[config.mk]
export PLATFORM = asap7
export DESIGN_NAME = enabled_register
export DESIGN_NICKNAME = d
export VERILOG_FILES = /design/src/rtl/enabled_register.sv
export SDC_FILE = /design/constraint.sdc
export NUM_CORES = 1
export LEC_CHECK = 0
export BUFFER_PORTS_ARGS = -buffer_cell BUFx2_ASAP7_75t_R
export CAP_MARGIN = 40
export CELL_PAD_IN_SITES_DETAIL_PLACEMENT = 1
export CELL_PAD_IN_SITES_GLOBAL_PLACEMENT = 2
export CORE_ASPECT_RATIO = 0.7
export CORE_MARGIN = 1.2
export CORE_UTILIZATION = 40
export CORNER = TC
export DETAILED_ROUTE_END_ITERATION = 16
export PLACE_DENSITY_LB_ADDON = 0.2
export RECOVER_POWER = 25
export SLEW_MARGIN = 0
export SYNTH_ARGS = -nofsm -noshare
export SYNTH_HDL_FRONTEND = slang
export SYNTH_SLANG_ARGS = --single-unit
export TNS_END_PERCENT = 5
[constraint.sdc]
# times in ps, capacitances in fF
create_clock -name CLK -period 580 [get_ports CLK]
set_input_delay 87 -clock CLK [delete_from_list [all_inputs] [get_ports CLK]]
set_output_delay 87 -clock CLK [all_outputs]
set_load 3 [all_outputs]
[src/rtl/enabled_register.sv]
// Eight-slot register file with one write port and two independent
// combinational read ports. Synchronous reset clears every slot.
module enabled_register #(
  parameter int WIDTH = 32
) (
  input  logic             CLK,
  input  logic             reset,
  input  logic             WE,
  input  logic [2:0]       WA,
  input  logic [WIDTH-1:0] WD,
  input  logic [2:0]       RA1,
  input  logic [2:0]       RA2,
  output logic [WIDTH-1:0] RD1,
  output logic [WIDTH-1:0] RD2
);

  logic [WIDTH-1:0] slot_q [8];
  logic [WIDTH-1:0] slot_d [8];
  logic [7:0]       slot_en;

  // One-hot write decode: at most one slot enabled, none when WE is low.
  always_comb begin
    slot_en = '0;
    if (WE) slot_en[WA] = 1'b1;
  end

  always_comb begin
    for (int k = 0; k < 8; k++) begin
      slot_d[k] = slot_q[k];
      if (slot_en[k]) slot_d[k] = WD;
    end
  end

  // Reset wins over a simultaneous write.
  always_ff @(posedge CLK) begin
    for (int k = 0; k < 8; k++) begin
      if (reset) slot_q[k] <= '0;
      else       slot_q[k] <= slot_d[k];
    end
  end

  // Reads come straight from the registers, so a write is only visible after its edge.
  assign RD1 = slot_q[RA1];
  assign RD2 = slot_q[RA2];

endmodule

# Word level (Yosys, flattened, before mapping)
# Memories as Yosys holds them, arrays and structs flattened.
# Cells that the tools add are included.
[op_classes]
addsub = 0
mul = 0
n_div = 0
magnitude_cmp = 2
eq_ne = 8
shift = 0
muxes = 22
n_bitwise = 8
n_reduce_logical = 9
[op_table]
columns = ["operator", "count"]
rows = [
  ["$mux 32", 16],
  ["$reduce_and 2->1", 8],
  ["$mux 8", 1],
  ["$ne 1x1->1 const B", 8],
  ["$or 1x1->1", 8],
  ["$lt 3x4->1 const B", 1],
  ["$mux 1", 4],
  ["$demux 1 s3", 1],
  ["$ge 3x1->1 const B", 1],
  ["$logic_and 1x1->1", 1],
]
[totals]
register_bits = 0
latch_bits = 0
ram_bits = 256
rom_bits = 0
input_bits = 44
out_inout_bits = 64
word_cells = 50
memories = 1
[mem_list]
columns = ["memory", "words", "width", "read_ports", "rd_ports_with_merged_regs", "wr", "line_no", "rtl"]
rows = [
  ["slot_q", 8, 32, 2, 0, 8, "17", "logic [WIDTH-1:0] slot_q [8];"],
]

# Depth between registers and ports, before layout
# Gate-level depths: netlist (run 1).
[depth]
word_depth = 8
ltp_mapped = 6
mapped_depth_nobuf = 4

# Least setup slack after synthesis (run 1)
# OpenSTA, ideal clock, no wires.
[synth_timing]
path_kind = "input to output"
from = "in RA2[0]"
to = "out RD2[10]"
arrival_ps = 249.2
required_ps = 493.0
setup_slack_ps = 243.8
cell_stages = 6
path_buffers = 3
path_cell_list = "BUFx3 BUFx6f BUFx4f NAND2x1 OA211x2 OR4x1"
[synth_via]
elab_chain_len = 1
[synth_rtl]
columns = ["item", "line_no", "rtl"]
rows = [
  ["start, declared", "12", "input logic [2:0] RA2,"],
  ["$mem_v2 8x32", "--", ""],
  ["end, declared", "14", "output logic [WIDTH-1:0] RD2"],
]
# No other way between the ends.

==> results of run 1 <==
worst max-delay path by stage:
stage,slack [ps],from,endpoint
after floorplan,244,RA2[0],RD2[10]
after global placement,136,RA1[2],RD1[19]
after detailed placement,136,RA1[2],RD1[19]
after CTS,136,RA1[2],RD1[19]
after global routing,66,reset,slot_q[1][16]
final,91,reset,slot_q[1][18]
cells by family (layout without fill, tap and decap cells):
group / after synthesis / in the layout
simple gates: 337 / 337
buf+inv: 365 / 368
flops: 256 / 256
compound gates: 768 / 768
synth_stat cells:
cell type  number  share of area [%]
DFFHQNx1      256                 35
OAI21x1       256                 14
OA21x2        256                 12
BUFx4f         14               0.76
AND2x2          4               0.16
BUFx12f         2               0.24
INVx1         198                4.0
BUFx6f         35                2.4
OR5x1           6               0.32
NAND2x1       257                 10
BUFx2          95                3.2
OR4x1          66                3.1
BUFx3          21               0.85
NOR2x1          4               0.16
OA211x2       256                 14
metrics by stage:
| step | cells | hold WS [ps] | power (mW) | worst slack, ps | instance area (µm²) |
|---|---|---|---|---|---|
| after floorplan | 1726 | 65.3 | 0.750 | 244 | 216 |
| after CTS | 1905 | 31.1 | 1.17 | 136 | 223 |
| final | 1907 | 34.0 | 1.16 | 90.8 | 224 |
| after global placement | 1880 | 67.0 | 0.793 | 136 | 218 |
| after detailed placement | 1880 | 67.4 | 0.794 | 136 | 218 |
| after global routing | 1907 | 31.8 | 1.19 | 65.5 | 224 |
worst max-delay path: cells and delay by family:
family                 cells  cell delay (ps)
buffers and inverters      2              291
AO/OA/AOI/OAI              1               62
AND/OR/NAND/NOR            1               69
metal layers:
layer / track usage (%) / up-vias / wire length, µm
M3: 18.7 / 591 / 2480
M4: 1.83 / 102 / 329
M1: - / 5984 / -
M5: 1.26 / 0 / 106
M6: 0 / 0 / 0
M7: 0 / - / 0
M2: 24.9 / 8916 / 2460
cell type report:
type | instances | area share, %
clock buffers | 23 | 2.48
repair buffers | 145 | 5.78
clock inverters | 2 | 0.0652
well taps | 178 | 2.32
inverters | 198 | 3.87
flip-flops and latches | 256 | 33.4
multi-input cells | 1105 | 52.1
cell usage in the layout, fill, tap and decap left out:
cell / instances
NAND2x1: 257
OA211x2: 256
OAI21x1: 256
OA21x2: 256
DFFHQNx1: 256
INVx1: 198
BUFx2: 112
OR4x1: 66
BUFx3: 16
BUFx16f: 14
BUFx6f: 14
OR5x1: 6
BUFx8: 5
AND2x2: 4
NOR2x1: 4
BUFx10: 4
BUFx4f: 2
INVx3: 2
BUFx24: 1
power breakdown:
| group | total (mW) | internal (mW) | switching, mW | leakage (nW) |
|---|---|---|---|---|
| Clock | 0.383 | 0.198 | 0.186 | 8.58 |
| Sequential | 0.574 | 0.552 | 0.0222 | 56.7 |
| Combinational | 0.202 | 0.0896 | 0.113 | 159 |
| Total | 1.16 | 0.839 | 0.321 | 224 |
==> metrics.md, run 1 <==
| Metric | Value |
|---|---|
| Sequential cell area fraction in the yosys report | 34.6% |
| Synth Instances | 1726 |
| Detailed-route via count | 15600 |
| Lkg Pwr | 224 nW |
| Routability cong. | 0.547 |
| Final slew viol count | 159 |
| Worst Hold Depth | 2 |
| RSZ-0062 raised after global routing | no |
| Max Fclk | 2.04 GHz |
| Final core utilization | 42.1% |
| Adder-Cell Fraction of Synth Area | 0% |
| Skew-Pair Late Insertion Delay | 86 ps |
| Simple logic cell fraction of the synthesized area | 14.2% |
| Cell Chain, Critical Path | BUFx2 -> OR5x1 -> BUFx2 -> OA21x2 |
| R2R setup slack | 454 ps |
| Compound-gate portion of the synthesized area | 39.8% |
| Vias in the first global route | 14000 |
| Largest family of logic cells by synthesized area | compound AO/OA/AOI/OAI gates |
| CP Capture Type | register |
| Xor and xnor fraction of the mapped netlist area | 0% |
| Multi-input gate area | 116 µm² |
| CTS root buffer | BUFx8 |
| Hold Fails Final Rpt | 0 |
| DIE AREA | 659 µm² |
| Max_slew headroom | -29.4% |
| Final setup viols | 0 |
| H-tree depth | 1 |
| DRC | 0 |
| Worst path arrival time | 556 ps |
| Synth Cell Area | 216 µm² |
| Cell repeated most along the worst path | BUFx2 |
| Worst r2r src | slot_q[3][2] |
| Die X | 30.2 µm |
| Total track usage | 9.60% |
| Share of cells above drive strength 1 | 39.7% |
| Worst Max-Slew Pin Slew | 414 ps |
| Hold-fix buffer count after cts | 0 |
| Hold Crit Class | in -> reg |
| Worst r2r dst | slot_q[3][2] |
| Yosys Warn Count | 1 |
| Final WL | 5370 µm |
| Most flop-heavy register | slot_q |
| Pwr dens | 5190 nW/µm² |
| ANT nets after route | 0 |
| Max FFs per register | 256 |
| Final #Nets | 1766 |
| Post-CTS setup buffers | 0 |
| Cell variety after synth | 15 |
| Area Growth Syn to Fin | 3.60% |
| WP data required | 647 ps |
| Vias/cell | 8.18 |
| Hold Crit Start | WD[12] |
| Post_cts resized | 0 |
| Worst Skew | 0 ps |
| Filler Cells Inserted | 3322 |
| WL/cell | 2.82 µm |
| DRT Pass-1 Iters | 4 |
| Crit path kind | in -> reg |
| Final Cycle Share | 84.3% |
| Largest net degree at the start of global routing | 119 |
| Fin crit period | 489 ps |
| CP peak stage delay | 161 ps |
| Longest Clk Path Bufs | 3 |
| Total Neg Setup Slack | 0 ps |
| Syn_nets | 1770 |
| Top Registers | slot_q (256) |
| Hpwl dp | 3230 µm |
| Rows | 71 |
| Clk sinks | 256 |
| I/O pin count | 108 |
| N_diodes | 0 |
| Hold EP | slot_q[0][12] |
| Grt ovf | 0 |
| Clock slew at the register clock pins of the worst setup and hold paths | 19 ps |
| Reg2Reg Depth | 2 |
| Status | complete, but fails checks |
| Cts bufs inserted | 16 |
| Avg Inst Size Synth | 0.125 µm² |
| Nature of the critical path startpoint | input pin |
| Die H | 21.8 µm |
| CP max stage cell | BUFx2 |
| CP max FO | 70 |
| Failing checks | slew limit |
| Max cap viols | 0 |
| Initial DRC count | 336 |
| Flops & latches, synth | 256 |
| First-pass GRT wire length | 8030 µm |
| IR drop worst, VDD | 2.09 mV |
| Initial Util | 40.6% |
| CTS tree | built |
| Reg area | 74.6 µm² |
| PortBufs | 107 |
| Core Footprint | 531 µm² |
Note: power is estimated with default switching activity, not from simulation.
==> run 2, diff against run 1 <==
--- a/config.mk
+++ b/config.mk
@@ -5,13 +5,14 @@
 export SDC_FILE = /design/constraint.sdc
 export NUM_CORES = 1
 export LEC_CHECK = 0
+export ABC_AREA = 1
 export BUFFER_PORTS_ARGS = -buffer_cell BUFx2_ASAP7_75t_R
 export CAP_MARGIN = 40
 export CELL_PAD_IN_SITES_DETAIL_PLACEMENT = 1
 export CELL_PAD_IN_SITES_GLOBAL_PLACEMENT = 2
 export CORE_ASPECT_RATIO = 0.7
 export CORE_MARGIN = 1.2
-export CORE_UTILIZATION = 40
+export CORE_UTILIZATION = 38
 export CORNER = TC
 export DETAILED_ROUTE_END_ITERATION = 16
 export PLACE_DENSITY_LB_ADDON = 0.2
==> constraint.sdc (replaced) <==
# times in ps, capacitances in fF
create_clock -name CLK -period 400 [get_ports CLK]
set_input_delay 60 -clock CLK [delete_from_list [all_inputs] [get_ports CLK]]
set_output_delay 60 -clock CLK [all_outputs]
set_load 3 [all_outputs]
==> run 2 against run 1 <==
The run ends with capacitance limit, slew limit unresolved. Register-to-register slack worse by 150 ps. Core utilization is 2.8 points lower. Highest routed layer unchanged. Non-clock buffer count is 37 higher.
==> metrics.md, run 2 <==
| Metric | Value |
|---|---|
| Cell Chain, Critical Path | BUFx2 -> INVx1 -> NAND2x2 -> NOR2x1 -> BUFx2 -> NAND3x1 -> OAI21x1 |
| Vias in the first global route | 17100 |
| CP peak stage delay | 142 ps |
| Final WL | 6900 µm |
| Cell taking the most area after synthesis | DFFHQNx1 |
| Syn_nets | 2142 |
| Status | complete, but fails checks |
| H-tree depth | 1 |
| Detailed-route via count | 18000 |
| Final slew viol count | 92 |
| Share of the synthesized area in the top cell type | 26.8% |
| CP max FO | 36 |
| Yosys Warn Count | 1 |
| Post-CTS setup buffers | 0 |
| Max FFs per register | 256 |
| Final core utilization | 39.3% |
| Grt ovf | 0 |
| Max Fclk | 2.74 GHz |
| Final Cycle Share | 91.3% |
| Largest net degree at the start of global routing | 65 |
| Longest Clk Path Bufs | 3 |
| Initial DRC count | 231 |
| Flops & latches, synth | 256 |
| Cell variety after synth | 20 |
| Top cells by count, synth | 520 x OAI21x1, 256 x DFFHQNx1, 206 x NAND3x1, 194 x NAND2x1, 139 x INVx1 |
| Initial Util | 38.4% |
| Final setup viols | 0 |
| PortBufs | 107 |
| Core Footprint | 724 µm² |
| Main flop type after synthesis | DFFHQNx1 |
| Die H | 25.0 µm |
| Cell repeated most along the worst path | BUFx2 |
| Cts bufs inserted | 17 |
| I/O pin count | 108 |
| Clock slew at the register clock pins of the worst setup and hold paths | 19 ps |
| CP max stage cell | BUFx2 |
| DRT Pass-1 Iters | 5 |
| Hold-fix buffer count after cts | 0 |
| Hold Fails Final Rpt | 0 |
| ANT nets after route | 0 |
| DRC | 0 |
| Synth Cell Area | 278 µm² |
| Sequential cell area fraction in the yosys report | 26.8% |
| RSZ-0062 raised after global routing | no |
| Routability cong. | 0.539 |
| CTS root buffer | BUFx8 |
| Rows | 83 |
| Skew-Pair Late Insertion Delay | 85 ps |
| DIE AREA | 870 µm² |
| Area Growth Syn to Fin | 2.24% |
| CTS tree | built |
| First-pass GRT wire length | 10300 µm |
| Die X | 34.7 µm |
| Failing checks | capacitance limit, slew limit |
| Avg Inst Size Synth | 0.133 µm² |
| Most common cell after layout, fill and taps aside | OAI21x1 |
| Clk sinks | 256 |
| Hpwl dp | 4470 µm |
| Total track usage | 9.60% |
| Ranking of synthesized cells by area | DFFHQNx1 27%, OAI21x1 22%, NAND3x1 12% |
| Total Neg Setup Slack | 0 ps |
| WL/cell | 3.00 µm |
| Lkg Pwr | 250 nW |
| WP data required | 465 ps |
| N_diodes | 0 |
| Top Registers | slot_q (256) |
| Hold Crit Class | in -> reg |
| Worst Skew | 0 ps |
| Worst path arrival time | 430 ps |
| IR drop worst, VDD | 2.93 mV |
| Synth Instances | 2098 |
| Pwr dens | 6230 nW/µm² |
| Max_slew headroom | -15.9% |
| Nature of the critical path startpoint | input pin |
| Most flop-heavy register | slot_q |
| Crit path kind | in -> reg |
| Post_cts resized | 0 |
| Top-count cell post-synth | OAI21x1 |
| Most frequent cells in the layout | 520 x OAI21x1, 256 x DFFHQNx1, 206 x NAND3x1, 194 x NAND2x1, 136 x INVx1 |
| Synth async-reset ratio | 0% |
| Worst hold slack | 20.6 ps |
| Max cap viols | 1 |
| Share of cells above drive strength 1 | 25.0% |
| Fin crit period | 365 ps |
| Filler Cells Inserted | 4221 |
| Vias/cell | 7.81 |
| CP Capture Type | register |
| Worst Max-Slew Pin Slew | 371 ps |
| Final #Nets | 2131 |
run 2: power breakdown:
group | switching, mW | internal (mW)
clock | 0.296 | 0.310
sequential | 0.0147 | 0.784
combinational | 0.263 | 0.104
total | 0.573 | 1.20
run 2: logic make-up after synthesis:
family	count (synthesis)	share of synthesized area, %
compound gates	648	27.2
buf+inv	352	10.4
flops	256	26.8
simple gates	842	35.6
run 2: critical path, delay by kind of cell:
kind / cells / cell delay [ps]
and+or+nand+nor: 3 / 103
buffers and inverters: 3 / 222
AOI/OAI and AO/OA: 1 / 15
run 2: final cells by class:
type	count	area [µm²]	area share, %
tap	208	6.07	2.13
clock inverter	3	0.554	0.195
sequential	256	74.6	26.2
multi-input combinational	1490	175	61.4
timing repair buffer	182	16.5	5.81
inverter	140	6.24	2.19
clock buffer	25	5.90	2.08
run 2: worst paths after layout:
| kind | slack (ps) | cells past startpoint | to | from |
|---|---|---|---|---|
| hold reg to reg | 52 | 1 | slot_q[0][25] | slot_q[0][25] |
| hold / removal | 21 | 3 | slot_q[4][30] | WD[30] |
| setup reg to reg | 304 | 1 | slot_q[6][13] | slot_q[6][13] |
| setup / recovery | 35 | 7 | slot_q[6][13] | reset |
run 2: stage by stage:
stage               area (µm²)  cells  worst slack (ps)  power [mW]
floorplan                  278   2098               132        1.15
finish                     284   2304              34.9        1.77
global route               284   2304              25.0        1.82
global placement           279   2276              60.4        1.20
CTS                        285   2304              59.9        1.79
detailed placement         279   2276              61.1        1.20
run 2: metal layers:
metal  wire [µm]  up-vias  GRT usage [%]
M1             -     6789              -
M2          3170    10600           24.6
M3          3300      539           19.4
M4           297      107           1.20
M5           135        0           1.15
M6             0        0              0
M7             0        -              0
==> run 3, diff against run 2 <==
--- a/config.mk
+++ b/config.mk
@@ -5,17 +5,16 @@
 export SDC_FILE = /design/constraint.sdc
 export NUM_CORES = 1
 export LEC_CHECK = 0
-export ABC_AREA = 1
 export BUFFER_PORTS_ARGS = -buffer_cell BUFx2_ASAP7_75t_R
 export CAP_MARGIN = 40
 export CELL_PAD_IN_SITES_DETAIL_PLACEMENT = 1
 export CELL_PAD_IN_SITES_GLOBAL_PLACEMENT = 2
 export CORE_ASPECT_RATIO = 0.7
 export CORE_MARGIN = 1.2
-export CORE_UTILIZATION = 38
+export CORE_UTILIZATION = 37
 export CORNER = TC
 export DETAILED_ROUTE_END_ITERATION = 16
-export PLACE_DENSITY_LB_ADDON = 0.2
+export PLACE_DENSITY = 0.75
 export RECOVER_POWER = 25
 export SLEW_MARGIN = 0
 export SYNTH_ARGS = -nofsm -noshare
==> run 3 against run 2 <==
Critical path type unchanged. Global-route usage down 0.48 points. Critical endpoint is now slot_q[5][14]. First-iteration DRC count up 56%. The run still ends with capacitance limit, slew limit unresolved. Flip-flop and latch count unchanged. Via count down 12%. Hold slack worse by 12 ps. Clock skew unchanged. Total power down 2.5%. Combinational power down 19%.
==> metrics.md, run 3 (synthesis gave the netlist of run 1 again) <==
| Metric | Value |
|---|---|
| Hpwl dp | 3450 µm |
| Most flop-heavy register | slot_q |
| Max Fclk | 2.67 GHz |
| CP max stage cell | BUFx3 |
| ANT nets after route | 0 |
| CTS root buffer | BUFx8 |
| CTS tree | built |
| H-tree depth | 1 |
| Status | complete, but fails checks |
| WL M3 | 2540 µm |
| Total Neg Setup Slack | 0 ps |
| Nature of the critical path startpoint | input pin |
| Final setup viols | 0 |
| Max_slew headroom | -46.9% |
| Final Cycle Share | 93.7% |
| Top Registers | slot_q (256) |
| Share of cells above drive strength 1 | 40.6% |
| Max FFs per register | 256 |
| Worst Max-Slew Pin Slew | 470 ps |
| Largest net degree at the start of global routing | 101 |
| Clock slew at the register clock pins of the worst setup and hold paths | 18 ps |
| Initial Util | 37.5% |
| Cell Chain, Critical Path | BUFx2 -> BUFx3 -> OAI21x1 -> OA21x2 |
| Max cap viols | 1 |
| Worst hold slack | 8.26 ps |
| Post-CTS setup buffers | 0 |
| I/O pin count | 108 |
| DRT Pass-1 Iters | 4 |
| WP data required | 476 ps |
| CP Capture Type | register |
| Routability cong. | 0.550 |
| Area Growth Syn to Fin | 5.03% |
| Final instance area | 227 µm² |
| Final slew viol count | 159 |
| N_diodes | 0 |
| PortBufs | 107 |
| CP peak stage delay | 150 ps |
| Most common cell after layout, fill and taps aside | NAND2x1 |
| Vias/cell | 8.20 |
| Detailed-route via count | 15900 |
| CP max FO | 100 |
| Lkg Pwr | 229 nW |
| First-pass GRT wire length | 8190 µm |
| Clk sinks | 256 |
| Pwr dens | 7620 nW/µm² |
| Final WL | 5490 µm |
| M2 wire length | 2480 µm |
| Placed cell area | 221 µm² |
| DIE AREA | 707 µm² |
| Initial DRC count | 361 |
| Fin crit period | 375 ps |
| RSZ-0062 raised after global routing | no |
| Worst Skew | 0 ps |
| CP Buf/Inv Count | 2 |
| Failing checks | capacitance limit, slew limit |
| DRC | 0 |
| Skew-Pair Late Insertion Delay | 86 ps |
| Final core utilization | 39.4% |
| Vias in the first global route | 14300 |
| Core Footprint | 575 µm² |
| WL/cell | 2.83 µm |
| IR drop worst, VDD | 3.01 mV |
| Final #Nets | 1791 |
| Crit path kind | in -> reg |
| Grt ovf | 0 |
| Die H | 22.6 µm |
| Longest Clk Path Bufs | 3 |
| M4 routed WL | 337 µm |
| Hold Fails Final Rpt | 0 |
| Cts bufs inserted | 16 |
| Most frequent cells in the layout | 257 x NAND2x1, 256 x OA211x2, 256 x OAI21x1, 256 x OA21x2, 256 x DFFHQNx1 |
| Hold Crit Class | in -> reg |
| Worst path arrival time | 451 ps |
| PnR worst setup slack | 25.0 ps |
| Delay-heaviest family, CP | buffers and inverters |
| Placement Setup Slack | 50.3 ps |
| Die X | 31.3 µm |
| Total track usage | 9.12% |
| Rows | 74 |
-- run 3: cell count changes in the layout (fill, tap and decap cells not counted), moves of 126 or more --
| cell | delta |
|---|---|
| AND2x2 | -126 |
| OAI21x1 | -264 |
| NAND3x1 | -206 |
| OR2x2 | -128 |
| NOR2x1 | -129 |
| OA211x2 | +256 |
| AOI21x1 | -128 |
| OA21x2 | +256 |
-- run 3: final cells by class --
| cell class | count | area (µm²) |
|---|---|---|
| multi-input combinational | 1105 | 116 |
| sequential | 256 | 74.6 |
| fill | 3478 | 348 |
| inverter | 198 | 8.66 |
| timing repair buffer | 170 | 15.2 |
| tap | 186 | 5.42 |
| clock inverter | 1 | 0.0729 |
| clock buffer | 26 | 6.20 |
-- run 3: power by group --
part	internal (mW)	total, mW	switching [mW]
Clock	0.317	0.598	0.281
Combinational	0.133	0.298	0.165
Sequential	0.800	0.832	0.0320
-- run 3: worst paths after layout --
path         slack [ps]  depth (start not counted)           from             to
max                  25                          4          reset  slot_q[5][14]
min                   8                          2          WD[5]   slot_q[1][5]
max reg2reg         273                          2  slot_q[7][14]  slot_q[7][14]
min reg2reg          67                          2  slot_q[0][14]  slot_q[0][14]
-- run 3: through the flow --
stage               power (mW)  cells
finish                    1.73   1942
floorplan                 1.09   1726
global route              1.77   1942
global placement          1.15   1914
CTS                       1.74   1941
detailed placement        1.16   1914
-- run 3: what timing repair did --
item / 4_1_cts / 5_1_grt
endpoints found under the hold margin: 0 / 5
resized for setup: 0 / 0
hold buffers: 0 / 1
-- run 3: routing by layer --
layer	vias to the layer above	GRT usage, %	part of all wire [%]
M6	0	0	0
M1	6036	-	-
M5	0	1.36	2.4
M3	615	18.0	46
M7	-	0	0
M2	9161	23.0	45
M4	112	1.95	6.1
